$ cat config.mk
export PLATFORM = ihp-sg13g2
export DESIGN_NAME = datamem_arbiter
export DESIGN_NICKNAME = d
export VERILOG_FILES = /design/src/rtl/datamem_arbiter_pkg.sv /design/src/rtl/datamem_arbiter_grant.sv /design/src/rtl/datamem_arbiter.sv
export SDC_FILE = /design/constraint.sdc
export NUM_CORES = 1
export LEC_CHECK = 0
export BUFFER_PORTS_ARGS = -buffer_cell sg13g2_buf_2
export CAP_MARGIN = 20
export CORE_AREA = 18 18 116 119
export DETAILED_ROUTE_END_ITERATION = 6
export DIE_AREA = 0 0 134 137
export PLACE_DENSITY_LB_ADDON = 0.15
export RECOVER_POWER = 25
export SYNTH_ARGS = -nofsm -noshare
export SYNTH_HDL_FRONTEND = slang
export SYNTH_SLANG_ARGS = --single-unit
$ cat constraint.sdc
create_clock -name clock -period 2.6 [get_ports clock]
set_input_delay 0.26 -clock clock [delete_from_list [all_inputs] [get_ports clock]]
set_output_delay 0.26 -clock clock [all_outputs]
set_load 0.005 [all_outputs]
$ cat src/rtl/datamem_arbiter_pkg.sv
// rtl/datamem_arbiter_pkg.sv - shared owner type and burst counter width for the data memory arbiter
package definitions;

    typedef enum logic {
        OWN_CORE = 1'b0,
        OWN_HOST = 1'b1
    } dm_owner_t;

    localparam int BURST_CNT_W = 4;

endpackage

$ cat src/rtl/datamem_arbiter_grant.sv
// rtl/datamem_arbiter_grant.sv - combinational round-robin winner selection with bounded host lock
module dm_arb_grant
    import definitions::*;
#(
    parameter int MAX_BURST = 4
) (
    input  logic                   core_req,
    input  logic                   host_req,
    input  logic                   host_lock,
    input  dm_owner_t              last_owner,
    input  logic [BURST_CNT_W-1:0] burst_cnt,
    output logic                   core_win,
    output logic                   host_win
);

    localparam logic [BURST_CNT_W-1:0] BURST_LIMIT = BURST_CNT_W'(MAX_BURST);

    logic lock_active;

    // Once burst_cnt reaches the limit the lock drops, and the tie rule hands the next slot to the core.
    assign lock_active = (last_owner == OWN_HOST) && host_lock && host_req
                         && (burst_cnt < BURST_LIMIT);

    always_comb begin
        core_win = 1'b0;
        host_win = 1'b0;
        case ({core_req, host_req})
            2'b10: core_win = 1'b1;
            2'b01: host_win = 1'b1;
            2'b11: begin
                if (lock_active) begin
                    host_win = 1'b1;
                end else if (last_owner == OWN_HOST) begin
                    core_win = 1'b1;
                end else begin
                    host_win = 1'b1;
                end
            end
            default: begin
                core_win = 1'b0;
                host_win = 1'b0;
            end
        endcase
    end

endmodule

$ cat src/rtl/datamem_arbiter.sv
// rtl/datamem_arbiter.sv - shares the single-port data memory between the core and the host port
module datamem_arbiter
    import definitions::*;
#(
    parameter int ADDR_W    = 8,
    parameter int DATA_W    = 8,
    parameter int MAX_BURST = 4
) (
    input  logic              clock,
    input  logic              reset_n,

    input  logic              core_req,
    input  logic              core_we,
    input  logic [ADDR_W-1:0] core_addr,
    input  logic [DATA_W-1:0] core_wdata,
    output logic              core_gnt,
    output logic              core_rvalid,
    output logic [DATA_W-1:0] core_rdata,

    input  logic              host_req,
    input  logic              host_we,
    input  logic [ADDR_W-1:0] host_addr,
    input  logic [DATA_W-1:0] host_wdata,
    input  logic              host_lock,
    output logic              host_gnt,
    output logic              host_rvalid,
    output logic [DATA_W-1:0] host_rdata,

    output logic              mem_we,
    output logic [ADDR_W-1:0] mem_addr,
    output logic [DATA_W-1:0] mem_wdata,
    input  logic [DATA_W-1:0] mem_rdata
);

    localparam logic [BURST_CNT_W-1:0] BURST_LIMIT = BURST_CNT_W'(MAX_BURST);

    dm_owner_t              last_owner_q, last_owner_d;
    logic [BURST_CNT_W-1:0] burst_cnt_q, burst_cnt_d;
    logic                   core_rvalid_q, core_rvalid_d;
    logic                   host_rvalid_q, host_rvalid_d;
    logic [DATA_W-1:0]      core_rdata_q, core_rdata_d;
    logic [DATA_W-1:0]      host_rdata_q, host_rdata_d;

    logic core_win;
    logic host_win;

    dm_arb_grant #(
        .MAX_BURST (MAX_BURST)
    ) u_grant (
        .core_req   (core_req),
        .host_req   (host_req),
        .host_lock  (host_lock),
        .last_owner (last_owner_q),
        .burst_cnt  (burst_cnt_q),
        .core_win   (core_win),
        .host_win   (host_win)
    );

    assign core_gnt = core_win;
    assign host_gnt = host_win;

    always_comb begin
        mem_we    = 1'b0;
        mem_addr  = '0;
        mem_wdata = '0;
        if (core_win) begin
            mem_we    = core_we;
            mem_addr  = core_addr;
            mem_wdata = core_wdata;
        end else if (host_win) begin
            mem_we    = host_we;
            mem_addr  = host_addr;
            mem_wdata = host_wdata;
        end
    end

    always_comb begin
        last_owner_d = last_owner_q;
        if (core_win) begin
            last_owner_d = OWN_CORE;
        end else if (host_win) begin
            last_owner_d = OWN_HOST;
        end

        // Only a locked host grant that holds off a waiting core counts toward the burst.
        burst_cnt_d = '0;
        if (host_win && core_req && host_lock) begin
            burst_cnt_d = (burst_cnt_q >= BURST_LIMIT) ? BURST_LIMIT : burst_cnt_q + 1'b1;
        end
    end

    always_comb begin
        core_rvalid_d = core_win && !core_we;
        host_rvalid_d = host_win && !host_we;
        core_rdata_d  = core_rvalid_d ? mem_rdata : core_rdata_q;
        host_rdata_d  = host_rvalid_d ? mem_rdata : host_rdata_q;
    end

    always_ff @(posedge clock) begin
        if (!reset_n) begin
            last_owner_q  <= OWN_HOST;
            burst_cnt_q   <= '0;
            core_rvalid_q <= 1'b0;
            host_rvalid_q <= 1'b0;
            core_rdata_q  <= '0;
            host_rdata_q  <= '0;
        end else begin
            last_owner_q  <= last_owner_d;
            burst_cnt_q   <= burst_cnt_d;
            core_rvalid_q <= core_rvalid_d;
            host_rvalid_q <= host_rvalid_d;
            core_rdata_q  <= core_rdata_d;
            host_rdata_q  <= host_rdata_d;
        end
    end

    assign core_rvalid = core_rvalid_q;
    assign host_rvalid = host_rvalid_q;
    assign core_rdata  = core_rdata_q;
    assign host_rdata  = host_rdata_q;

endmodule

==> results of run 1 <==
cell usage in the layout (no fill, tap or decap), types with 2 or more instances in the layout:
| cell | netlist | routed |
|---|---|---|
| inv_1 | 5 | 6 |
| and2_1 | 43 | 43 |
| nor2_1 | 3 | 4 |
| a21oi_2 | 2 | 2 |
| a21o_1 | 17 | 17 |
| dfrbpq_1 | 23 | 23 |
| buf_2 | 0 | 71 |
| a21oi_1 | 3 | 3 |
| tiehi | 1 | 23 |
| buf_4 | 2 | 5 |
| buf_1 | 3 | 21 |
| mux2_1 | 16 | 16 |
per-layer routing:
metal | up-vias | share of wire, %
Metal5 | - | 0
Metal4 | 0 | 0.31
Metal3 | 3 | 56
Metal2 | 455 | 44
Metal1 | 649 | -
worst min-delay path by stage:
| stage | endpoint | slack [ns] | cells after the start |
|---|---|---|---|
| after detailed placement | burst_cnt_q[0] | 0.27 | 1 |
| after floorplan | burst_cnt_q[0] | 0.25 | 1 |
| after CTS | burst_cnt_q[2] | 0.27 | 3 |
| after global routing | burst_cnt_q[2] | 0.27 | 3 |
| final | burst_cnt_q[2] | 0.28 | 3 |
| after global placement | burst_cnt_q[0] | 0.27 | 1 |
flip-flops by register name, summed over array words and instances, names as in the netlist:
name / cells
core_rdata: 8
host_rdata: 8
burst_cnt_q: 4
core_rvalid: 1
host_rvalid: 1
last_owner_q: 1
final cells by class:
cell class              instances  area (um^2)
tie cells                      24          174
clock inverters                 1         5.44
inverters                       5         27.2
clock buffers                   5         72.6
multi-input cells              93         1070
repair buffers                 92          797
flip-flops and latches         23         1130
fillers                       668         6300
power groups by stage:
stage               Clock [mW]  Sequential [mW]  Combinational, mW
global placement             0            0.505              0.122
floorplan                    0            0.504             0.0623
CTS                      0.155            0.499              0.122
global route             0.173            0.499              0.132
detailed placement           0            0.505              0.121
finish                   0.148            0.498              0.118
through the flow:
stage | instance area (um^2) | setup slack (ns) | cells | util (%)
after floorplan | 2500 | 1.47 | 152 | -
after global placement | 3220 | 1.06 | 237 | 33.6
after detailed placement | 3220 | 1.00 | 237 | 33.6
after CTS | 3300 | 0.953 | 243 | 34.4
after global routing | 3270 | 0.767 | 243 | 34.2
final | 3270 | 0.934 | 243 | 34.2
cells by family (layout without fill, tap and decap cells):
logic type	after synthesis	count (layout)	synth area share, %
flip-flops	23	23	48.1
other	2	24	0.620
XOR/XNOR	1	1	0.620
multiplexers	16	16	12.4
AND/OR/NAND/NOR	52	52	20.2
buffers and inverters	12	103	5.35
AO/OA/AOI/OAI	24	24	12.6
worst max-delay path: stages (launching register included):
cell,delay [ns]
dfrbpq_1,0.17
nor2_1,0.11
a21oi_1,0.19
a21oi_2,0.16
buf_1,0.18
buf_1,0.18
a21o_1,0.14
buf_2,0.08
==> impl_metrics.csv, run 1 <==
group,metric,value,unit
status,status,"finished, final reports clean",
synth,synth_ff_type,"dfrbpq_1",
global_route,grt_util_all_layers,4.30,%
sta,fin_hold_ws,0.276,ns
sta,finalHoldViolations,0,
power_and_ir_drop,seqPwrFrac,65.2,%
global_route,grt.metal4_usage,0,%
clock_tree,clk_latency,0.19,ns
synth,synth-seq-area-share,48.1,%
clock_tree,clockBufferDepth,2,
synth,ys_top_cells_by_count,"43 x and2_1, 23 x dfrbpq_1, 17 x a21o_1",
critical_path,required,2.34,ns
synth,synth.largest_area_cell,"dfrbpq_1",
floorplan,chipHeight,137,um
power_and_ir_drop,pwr-share-clk,19.4,%
critical_path,regToRegEndpoint,"core_rdata[6]",
power_and_ir_drop,combPwrFrac,15.4,%
min_path,hold_path.class,"in -> reg",
power_and_ir_drop,switchingPower,131,uW
global_route,use_metal2,8.48,%
critical_path,end_kind,"primary output",
layout,area_growth,39.8,%
global_route,antenna_found_initial,0,
critical_path,startpoint,"burst_cnt_q[2]",
floorplan,taps,0,
synth,synth.most_common_cell,"and2_1",
global_route,grt.metal3_usage,8.63,%
place,dpl.hpwl,4940,um
clock_tree,cts_setup_buffers,0,
global_route,grt.busiest_layer,"Metal3",
floorplan,dieArea,0.0184,mm^2
global_route,grt_overflow,0,
global_route,grt_pass1_vias,1294,
routing,drtIter0Drc,43,
sta,relSlewSlack,81.6,%
critical_path,r2r_cells,5,
synth,yosysWarnings,1,
sta,slew_violations,0,
routing,vias,1107,
sta,rsz0062_at_grt,"no",
critical_path,worstSetupEndpoint,"mem_addr[0]",
floorplan,num_rows,26,
sta,fin_crit_sh,64.1,%
routing,drt_first_pass_iters,4,
synth,ys_seq_elements,23,
power_and_ir_drop,p_int,634,uW
floorplan,fp.dieW,134,um
routing,vias_per_cell,4.56,
critical_path,critPathKind,"reg -> out",
synth,synth_cells,130,
critical_path,worstPathMaxFanout,8,
clock_tree,cts_tree,"done",
place,port_buffers,83,
layout,antenna_cells,0,
power_and_ir_drop,vdd_drop_max,1630,uV
floorplan,core_area,0.00958,mm^2
routing,drc,0,
routing,wirelength,5720,um
synth,synth_area_leaders,"dfrbpq_1 48%, and2_1 17%, mux2_1 12%",
floorplan,ioPinCount,84,
sta,clock_skew,0.00229,ns
power_and_ir_drop,p_total,765,uW
clock_tree,ctsHoldBuffers,0,
place,gp_congestion,0.609,
synth,synth.top_cell.area_share,48.1,%
layout,final_nets,291,
synth,synth_area,0.00234,mm^2
sta,setup_viol,0,
critical_path,arrival,1.41,ns
routing,wl_per_cell,23.5,um
clock_tree,cts_made_buffers,5,
power_and_ir_drop,powerDensity,234,mW/mm^2
routing,wl_metal2,2500,um
global_route,grt_first_pass_wirelength,8470,um
critical_path,worstSetupStartpointType,"flop",
sta,drv_fanout,0,
power_and_ir_drop,swShare,17.1,%
clock_tree,ctsResizeCount,0,
min_path,hp-start,"core_req",
layout,drive_above_1_share,32.5,%
clock_tree,htreeDepth,2,
sta,max_freq,600,MHz
sta,finalCriticalPeriod,1.67,ns
sta,tightest_slew,0.462,ns
routing,wl_metal4,18,um
sta,finalSetupTns,0,ns
clock_tree,root_buffer,"buf_4",
floorplan,initial_utilization,24.4,%
critical_path,r2r-start,"last_owner_q",
global_route,grt_start_max_net_pins,9,
power_and_ir_drop,p_leak,404,nW
routing,wl_metal3,3200,um
job,max_cap_viol_count,0,
routing,detail-route-antenna-nets,0,
synth,ys_types,22,
clock_tree,clk_pin_slew,0.04,ns
synth,syn_area_per_cell,18.0,um^2
clock_tree,cts_sinks,23,
critical_path,ff2ff_setup_slack,1.27,ns
Note: power is estimated with default switching activity, not from simulation.
==> inputs of run 2 (changes only) <==
- clock period: 2.6 -> 1.5 ns (I/O delays scaled with it)
==> run 2 against run 1 <==
Final cell count is 0.82% higher. Critical path depth stayed put. Sequential power is 73% higher. Via count is 0.72% higher. Sequential share of layout area is 0.23 points lower. Largest cell class unchanged. Highest routed layer unchanged.
==> impl_metrics.csv, run 2 (synthesis results as in run 1) <==
group,metric,value,unit
power_and_ir_drop,p_total,1.33,mW
critical_path,end_kind,"primary output",
layout,antenna_cells,0,
power_and_ir_drop,p_leak,404,nW
min_path,hp-start,"core_req",
floorplan,initial_utilization,24.4,%
sta,finalSetupTns,0,ns
clock_tree,cts_made_buffers,5,
sta,slew_violations,0,
critical_path,critPathTopFamily,"buffers and inverters",
min_path,hold_depth,3,
clock_tree,ctsResizeCount,0,
job,max_cap_viol_count,0,
min_path,min_to,"burst_cnt_q[2]",
floorplan,chipHeight,137,um
critical_path,critPathBufInv,4,
floorplan,dieArea,0.0184,mm^2
power_and_ir_drop,vdd_drop_max,2110,uV
clock_tree,clockBufferDepth,2,
critical_path,regToRegEndpoint,"core_rdata[7]",
critical_path,r2r_cells,6,
sta,setup_viol,0,
layout,mostFrequentLayoutCell,"buf_2",
critical_path,slowest_stage,"dfrbpq_1",
place,gp_congestion,0.602,
floorplan,num_rows,26,
critical_path,critPathMostFrequentCell,"buf_1",
sta,clock_skew,0.00378,ns
sta,finalHoldViolations,0,
routing,wl_metal3,3410,um
power_and_ir_drop,switchingPower,232,uW
critical_path,max_stage_delay,0.19,ns
min_path,hold_path.class,"in -> reg",
power_and_ir_drop,combPwrFrac,15.5,%
power_and_ir_drop,pwr-share-clk,19.7,%
sta,finalCriticalPeriod,1.34,ns
critical_path,path_cells,"inv_1 > a221oi_1 > buf_1 > buf_1 > and2_1 > a21o_1 > buf_2",
critical_path,critPathKind,"reg -> out",
critical_path,r2r-start,"last_owner_q",
global_route,grt_first_pass_wirelength,8680,um
routing,wirelength,5880,um
routing,vias,1115,
floorplan,ioPinCount,84,
layout,final_nets,293,
routing,wl_metal2,2460,um
sta,drv_fanout,0,
routing,detail-route-antenna-nets,0,
routing,vias_per_cell,4.55,
sta,fin_crit_sh,89.6,%
clock_tree,root_buffer,"buf_4",
status,status,"finished, final reports clean",
global_route,antenna_found_initial,0,
place,place_ws,0.260,ns
place,dpl.hpwl,5080,um
layout,fin_area,0.00329,mm^2
sta,tightest_slew,0.217,ns
sta,relSlewSlack,91.4,%
power_and_ir_drop,powerDensity,404,mW/mm^2
clock_tree,ctsHoldBuffers,0,
place,dpl-instance-area,0.00324,mm^2
power_and_ir_drop,p_int,1.10,mW
routing,wl_per_cell,24.0,um
power_and_ir_drop,swShare,17.4,%
clock_tree,clk_pin_slew,0.04,ns
floorplan,taps,0,
clock_tree,htreeDepth,2,
clock_tree,cts_sinks,23,
routing,drc,0,
critical_path,worstPathMaxFanout,8,
power_and_ir_drop,seqPwrFrac,64.8,%
routing,drtIter0Drc,27,
clock_tree,clk_latency,0.19,ns
place,dp.cells,239,
clock_tree,cts_setup_buffers,0,
layout,area_growth,40.8,%
layout,nFillCells,660,
critical_path,worstSetupStartpointType,"flop",
sta,rsz0062_at_grt,"no",
sta,max_freq,744,MHz
critical_path,ff2ff_setup_slack,0.35,ns
routing,drt_first_pass_iters,4,
place,port_buffers,83,
layout,final_cells,245,
clock_tree,cts_tree,"done",
critical_path,arrival,1.19,ns
global_route,grt_util_all_layers,4.46,%
global_route,grt_overflow,0,
layout,final_cell_mix,"73 x buf_2, 43 x and2_1, 23 x dfrbpq_1, 23 x tiehi, 21 x buf_1",
global_route,grt_start_max_net_pins,9,
critical_path,required,1.35,ns
sta,fin_ws,0.156,ns
layout,drive_above_1_share,33.5,%
floorplan,fp.dieW,134,um
floorplan,core_area,0.00958,mm^2
routing,wl_metal4,12,um
global_route,grt_pass1_vias,1285,
## run 2: changes by cell type in the layout (fill, tap and decap cells not counted)
cell | previous run | this run
nor2_1 | 4 | 3
nor2_2 | 0 | 1
buf_2 | 71 | 73
## run 2: cell type report
class	instances	area (um^2)	area share (%)
flip-flops and latches	23	1130	34.2
tie cells	24	174	5.29
inverters	5	27.2	0.826
multi-input cells	93	1070	32.6
repair buffers	94	815	24.7
clock inverters	1	5.44	0.165
clock buffers	5	72.6	2.20
## run 2: power groups by stage
stage               registers [mW]  logic (mW)  clock network [mW]
floorplan                    0.874       0.108                   0
global placement             0.875       0.213                   0
finish                       0.863       0.207               0.262
global route                 0.864       0.231               0.303
detailed placement           0.875       0.212                   0
CTS                          0.864       0.213               0.274
## run 2: metal layers
| layer | part of all wire [%] | global-route usage, % |
|---|---|---|
| Metal3 | 58 | 9.10 |
| Metal2 | 42 | 8.58 |
| Metal4 | 0.20 | 0 |
| Metal5 | 0 | 0 |
## run 2: how the worst max path moves through the flow
stage,depth (start not counted),slack (ns),start,endpoint
after floorplan,5,0.58,burst_cnt_q[2],mem_addr[0]
after global placement,7,0.29,host_req,core_rdata[7]
after detailed placement,7,0.26,host_req,core_rdata[7]
after CTS,6,0.13,burst_cnt_q[2],mem_addr[6]
after global routing,6,0.05,burst_cnt_q[2],mem_wdata[7]
final,7,0.16,last_owner_q,mem_addr[1]
## run 2: stage by stage
step / utilization (%) / hold WS (ns)
6_report: 34.4 / 0.169
5_1_grt: 34.4 / 0.162
4_1_cts: 34.6 / 0.162
3_5_place_dp: 33.8 / 0.272
3_3_place_gp: 33.8 / 0.272
2_1_floorplan: - / 0.252
## run 2: worst reg2reg max path, stage delays in order (launching register included)
cell and delay (ns):
dfrbpq_1 0.19, inv_1 0.04, a221oi_1 0.14, buf_1 0.18, nand2b_2 0.20, buf_1 0.15, mux2_1 0.14
==> inputs of run 3 (changes only) <==
- CELL_PAD_IN_SITES_DETAIL_PLACEMENT: unset -> 1
- CELL_PAD_IN_SITES_GLOBAL_PLACEMENT: unset -> 2
- CTS_BUF_LIST: unset -> sg13g2_buf_2
- clock period: 1.5 -> 1.75 ns (I/O delays scaled with it)
==> run 3 against run 2 <==
Clock power shrank 33%. First-iteration DRC count decreased by 11%. Global-route usage is 0.40 points higher. Largest cell class unchanged. Highest routed layer unchanged.
==> impl_metrics.csv, run 3 (synthesis results as in run 1) <==
group,metric,value,unit
clock_tree,root_buffer,"buf_2",
power_and_ir_drop,vdd_drop_max,1890,uV
critical_path,arrival,1.28,ns
critical_path,r2r-start,"burst_cnt_q[2]",
global_route,grt_util_all_layers,4.85,%
clock_tree,ctsHoldBuffers,0,
layout,final_cell_mix,"74 x buf_2, 43 x and2_1, 24 x buf_1, 23 x dfrbpq_1, 23 x tiehi",
sta,setup_viol,0,
routing,vias_per_cell,4.76,
sta,fin_hold_ws,0.187,ns
routing,vias,1162,
routing,wirelength,6290,um
floorplan,fp.dieW,134,um
place,dpl.hpwl,5280,um
critical_path,required,1.57,ns
layout,nFillCells,728,
floorplan,chipHeight,137,um
min_path,min_to,"burst_cnt_q[2]",
layout,mostFrequentLayoutCell,"buf_2",
routing,wl_metal4,39,um
routing,drc,0,
place,gp_congestion,0.575,
global_route,grt.busiest_layer,"Metal2",
layout,post-route-util,34.0,%
clock_tree,cts_made_buffers,5,
critical_path,ff2ff_setup_slack,0.60,ns
floorplan,taps,0,
floorplan,num_rows,26,
clock_tree,clockBufferDepth,2,
power_and_ir_drop,powerDensity,334,mW/mm^2
critical_path,critPathKind,"reg -> out",
floorplan,core_area,0.00958,mm^2
sta,clock_skew,0.00411,ns
layout,antenna_cells,0,
critical_path,worstPathMaxFanout,8,
clock_tree,ctsResizeCount,0,
place,dpl-instance-area,0.00323,mm^2
routing,wl_metal3,2950,um
sta,drv_fanout,0,
min_path,hold_depth,3,
clock_tree,clk_latency,0.20,ns
sta,relSlewSlack,90.0,%
sta,tightest_slew,0.250,ns
sta,rsz0062_at_grt,"no",
routing,wl_per_cell,25.8,um
status,status,"finished, final reports clean",
floorplan,initial_utilization,24.4,%
power_and_ir_drop,p_leak,386,nW
routing,detail-route-antenna-nets,0,
min_path,hp-start,"core_req",
critical_path,regToRegEndpoint,"host_rdata[5]",
routing,drt_first_pass_iters,4,
global_route,grt_pass1_vias,1302,
critical_path,startpoint,"last_owner_q",
sta,finalCriticalPeriod,1.45,ns
global_route,grt_start_max_net_pins,9,
clock_tree,htreeDepth,2,
job,max_cap_viol_count,0,
global_route,grt_overflow,0,
routing,drtIter0Drc,24,
sta,fin_crit_sh,83.1,%
clock_tree,cts_setup_buffers,0,
clock_tree,clk_pin_slew,0.07,ns
global_route,antenna_found_initial,0,
clock_tree,cts_tree,"done",
floorplan,ioPinCount,84,
critical_path,end_kind,"primary output",
layout,fin_area,0.00325,mm^2
floorplan,dieArea,0.0184,mm^2
layout,final_nets,292,
global_route,grt.metal4_usage,0,%
critical_path,r2r_cells,5,
layout,area_growth,39.0,%
routing,wl_metal2,3300,um
min_path,hold_path.class,"in -> reg",
layout,drive_above_1_share,32.0,%
sta,finalHoldViolations,0,
sta,slew_violations,0,
place,port_buffers,83,
clock_tree,cts_sinks,23,
global_route,use_metal2,11.6,%
sta,finalSetupTns,0,ns
critical_path,worstSetupStartpointType,"flop",
global_route,grt.metal3_usage,8.16,%
sta,max_freq,687,MHz
global_route,grt_first_pass_wirelength,9540,um
-- run 3: metrics by stage --
stage | setup slack (ns) | power (mW) | std cells
after detailed placement | 0.388 | 0.932 | 238
final | 0.295 | 1.09 | 244
after floorplan | 0.788 | 0.841 | 152
after global routing | 0.114 | 1.15 | 244
after global placement | 0.432 | 0.933 | 238
after CTS | 0.251 | 1.11 | 244
-- run 3: final cells by class --
type	count	area (um^2)	share of cell area (%)
Sequential cell	23	1130	34.6
Multi-Input combinational cell	93	1070	33.0
Timing Repair Buffer	93	800	24.6
Tie cell	24	174	5.35
Clock buffer	5	45.4	1.39
Inverter	5	27.2	0.837
Clock inverter	1	5.44	0.167
-- run 3: per-layer routing --
metal	vias to the layer above	share of wire, %
Metal1	649	-
Metal2	509	52
Metal3	4	47
Metal4	0	0.62
Metal5	-	0
-- run 3: worst max-delay path by stage --
stage,depth (start not counted),endpoint,slack (ns)
5_1_grt,7,mem_addr[0],0.11
3_3_place_gp,8,mem_addr[0],0.43
6_report,7,mem_addr[0],0.30
4_1_cts,7,mem_addr[0],0.25
2_1_floorplan,6,mem_addr[0],0.79
3_5_place_dp,8,mem_addr[0],0.39
-- run 3: critical path: stages (launching register included) --
cell and delay, ns:
dfrbpq_1 0.21, inv_1 0.04, a221oi_1 0.20, buf_1 0.18
buf_1 0.18, and2_1 0.12, a21o_1 0.07, buf_2 0.08
-- run 3: power breakdown --
part | switching, mW | internal (mW) | total, mW
Clock | 0.117 | 0.0592 | 0.176
Sequential | 0.00606 | 0.729 | 0.735
Combinational | 0.0768 | 0.100 | 0.177
Total | 0.200 | 0.888 | 1.09
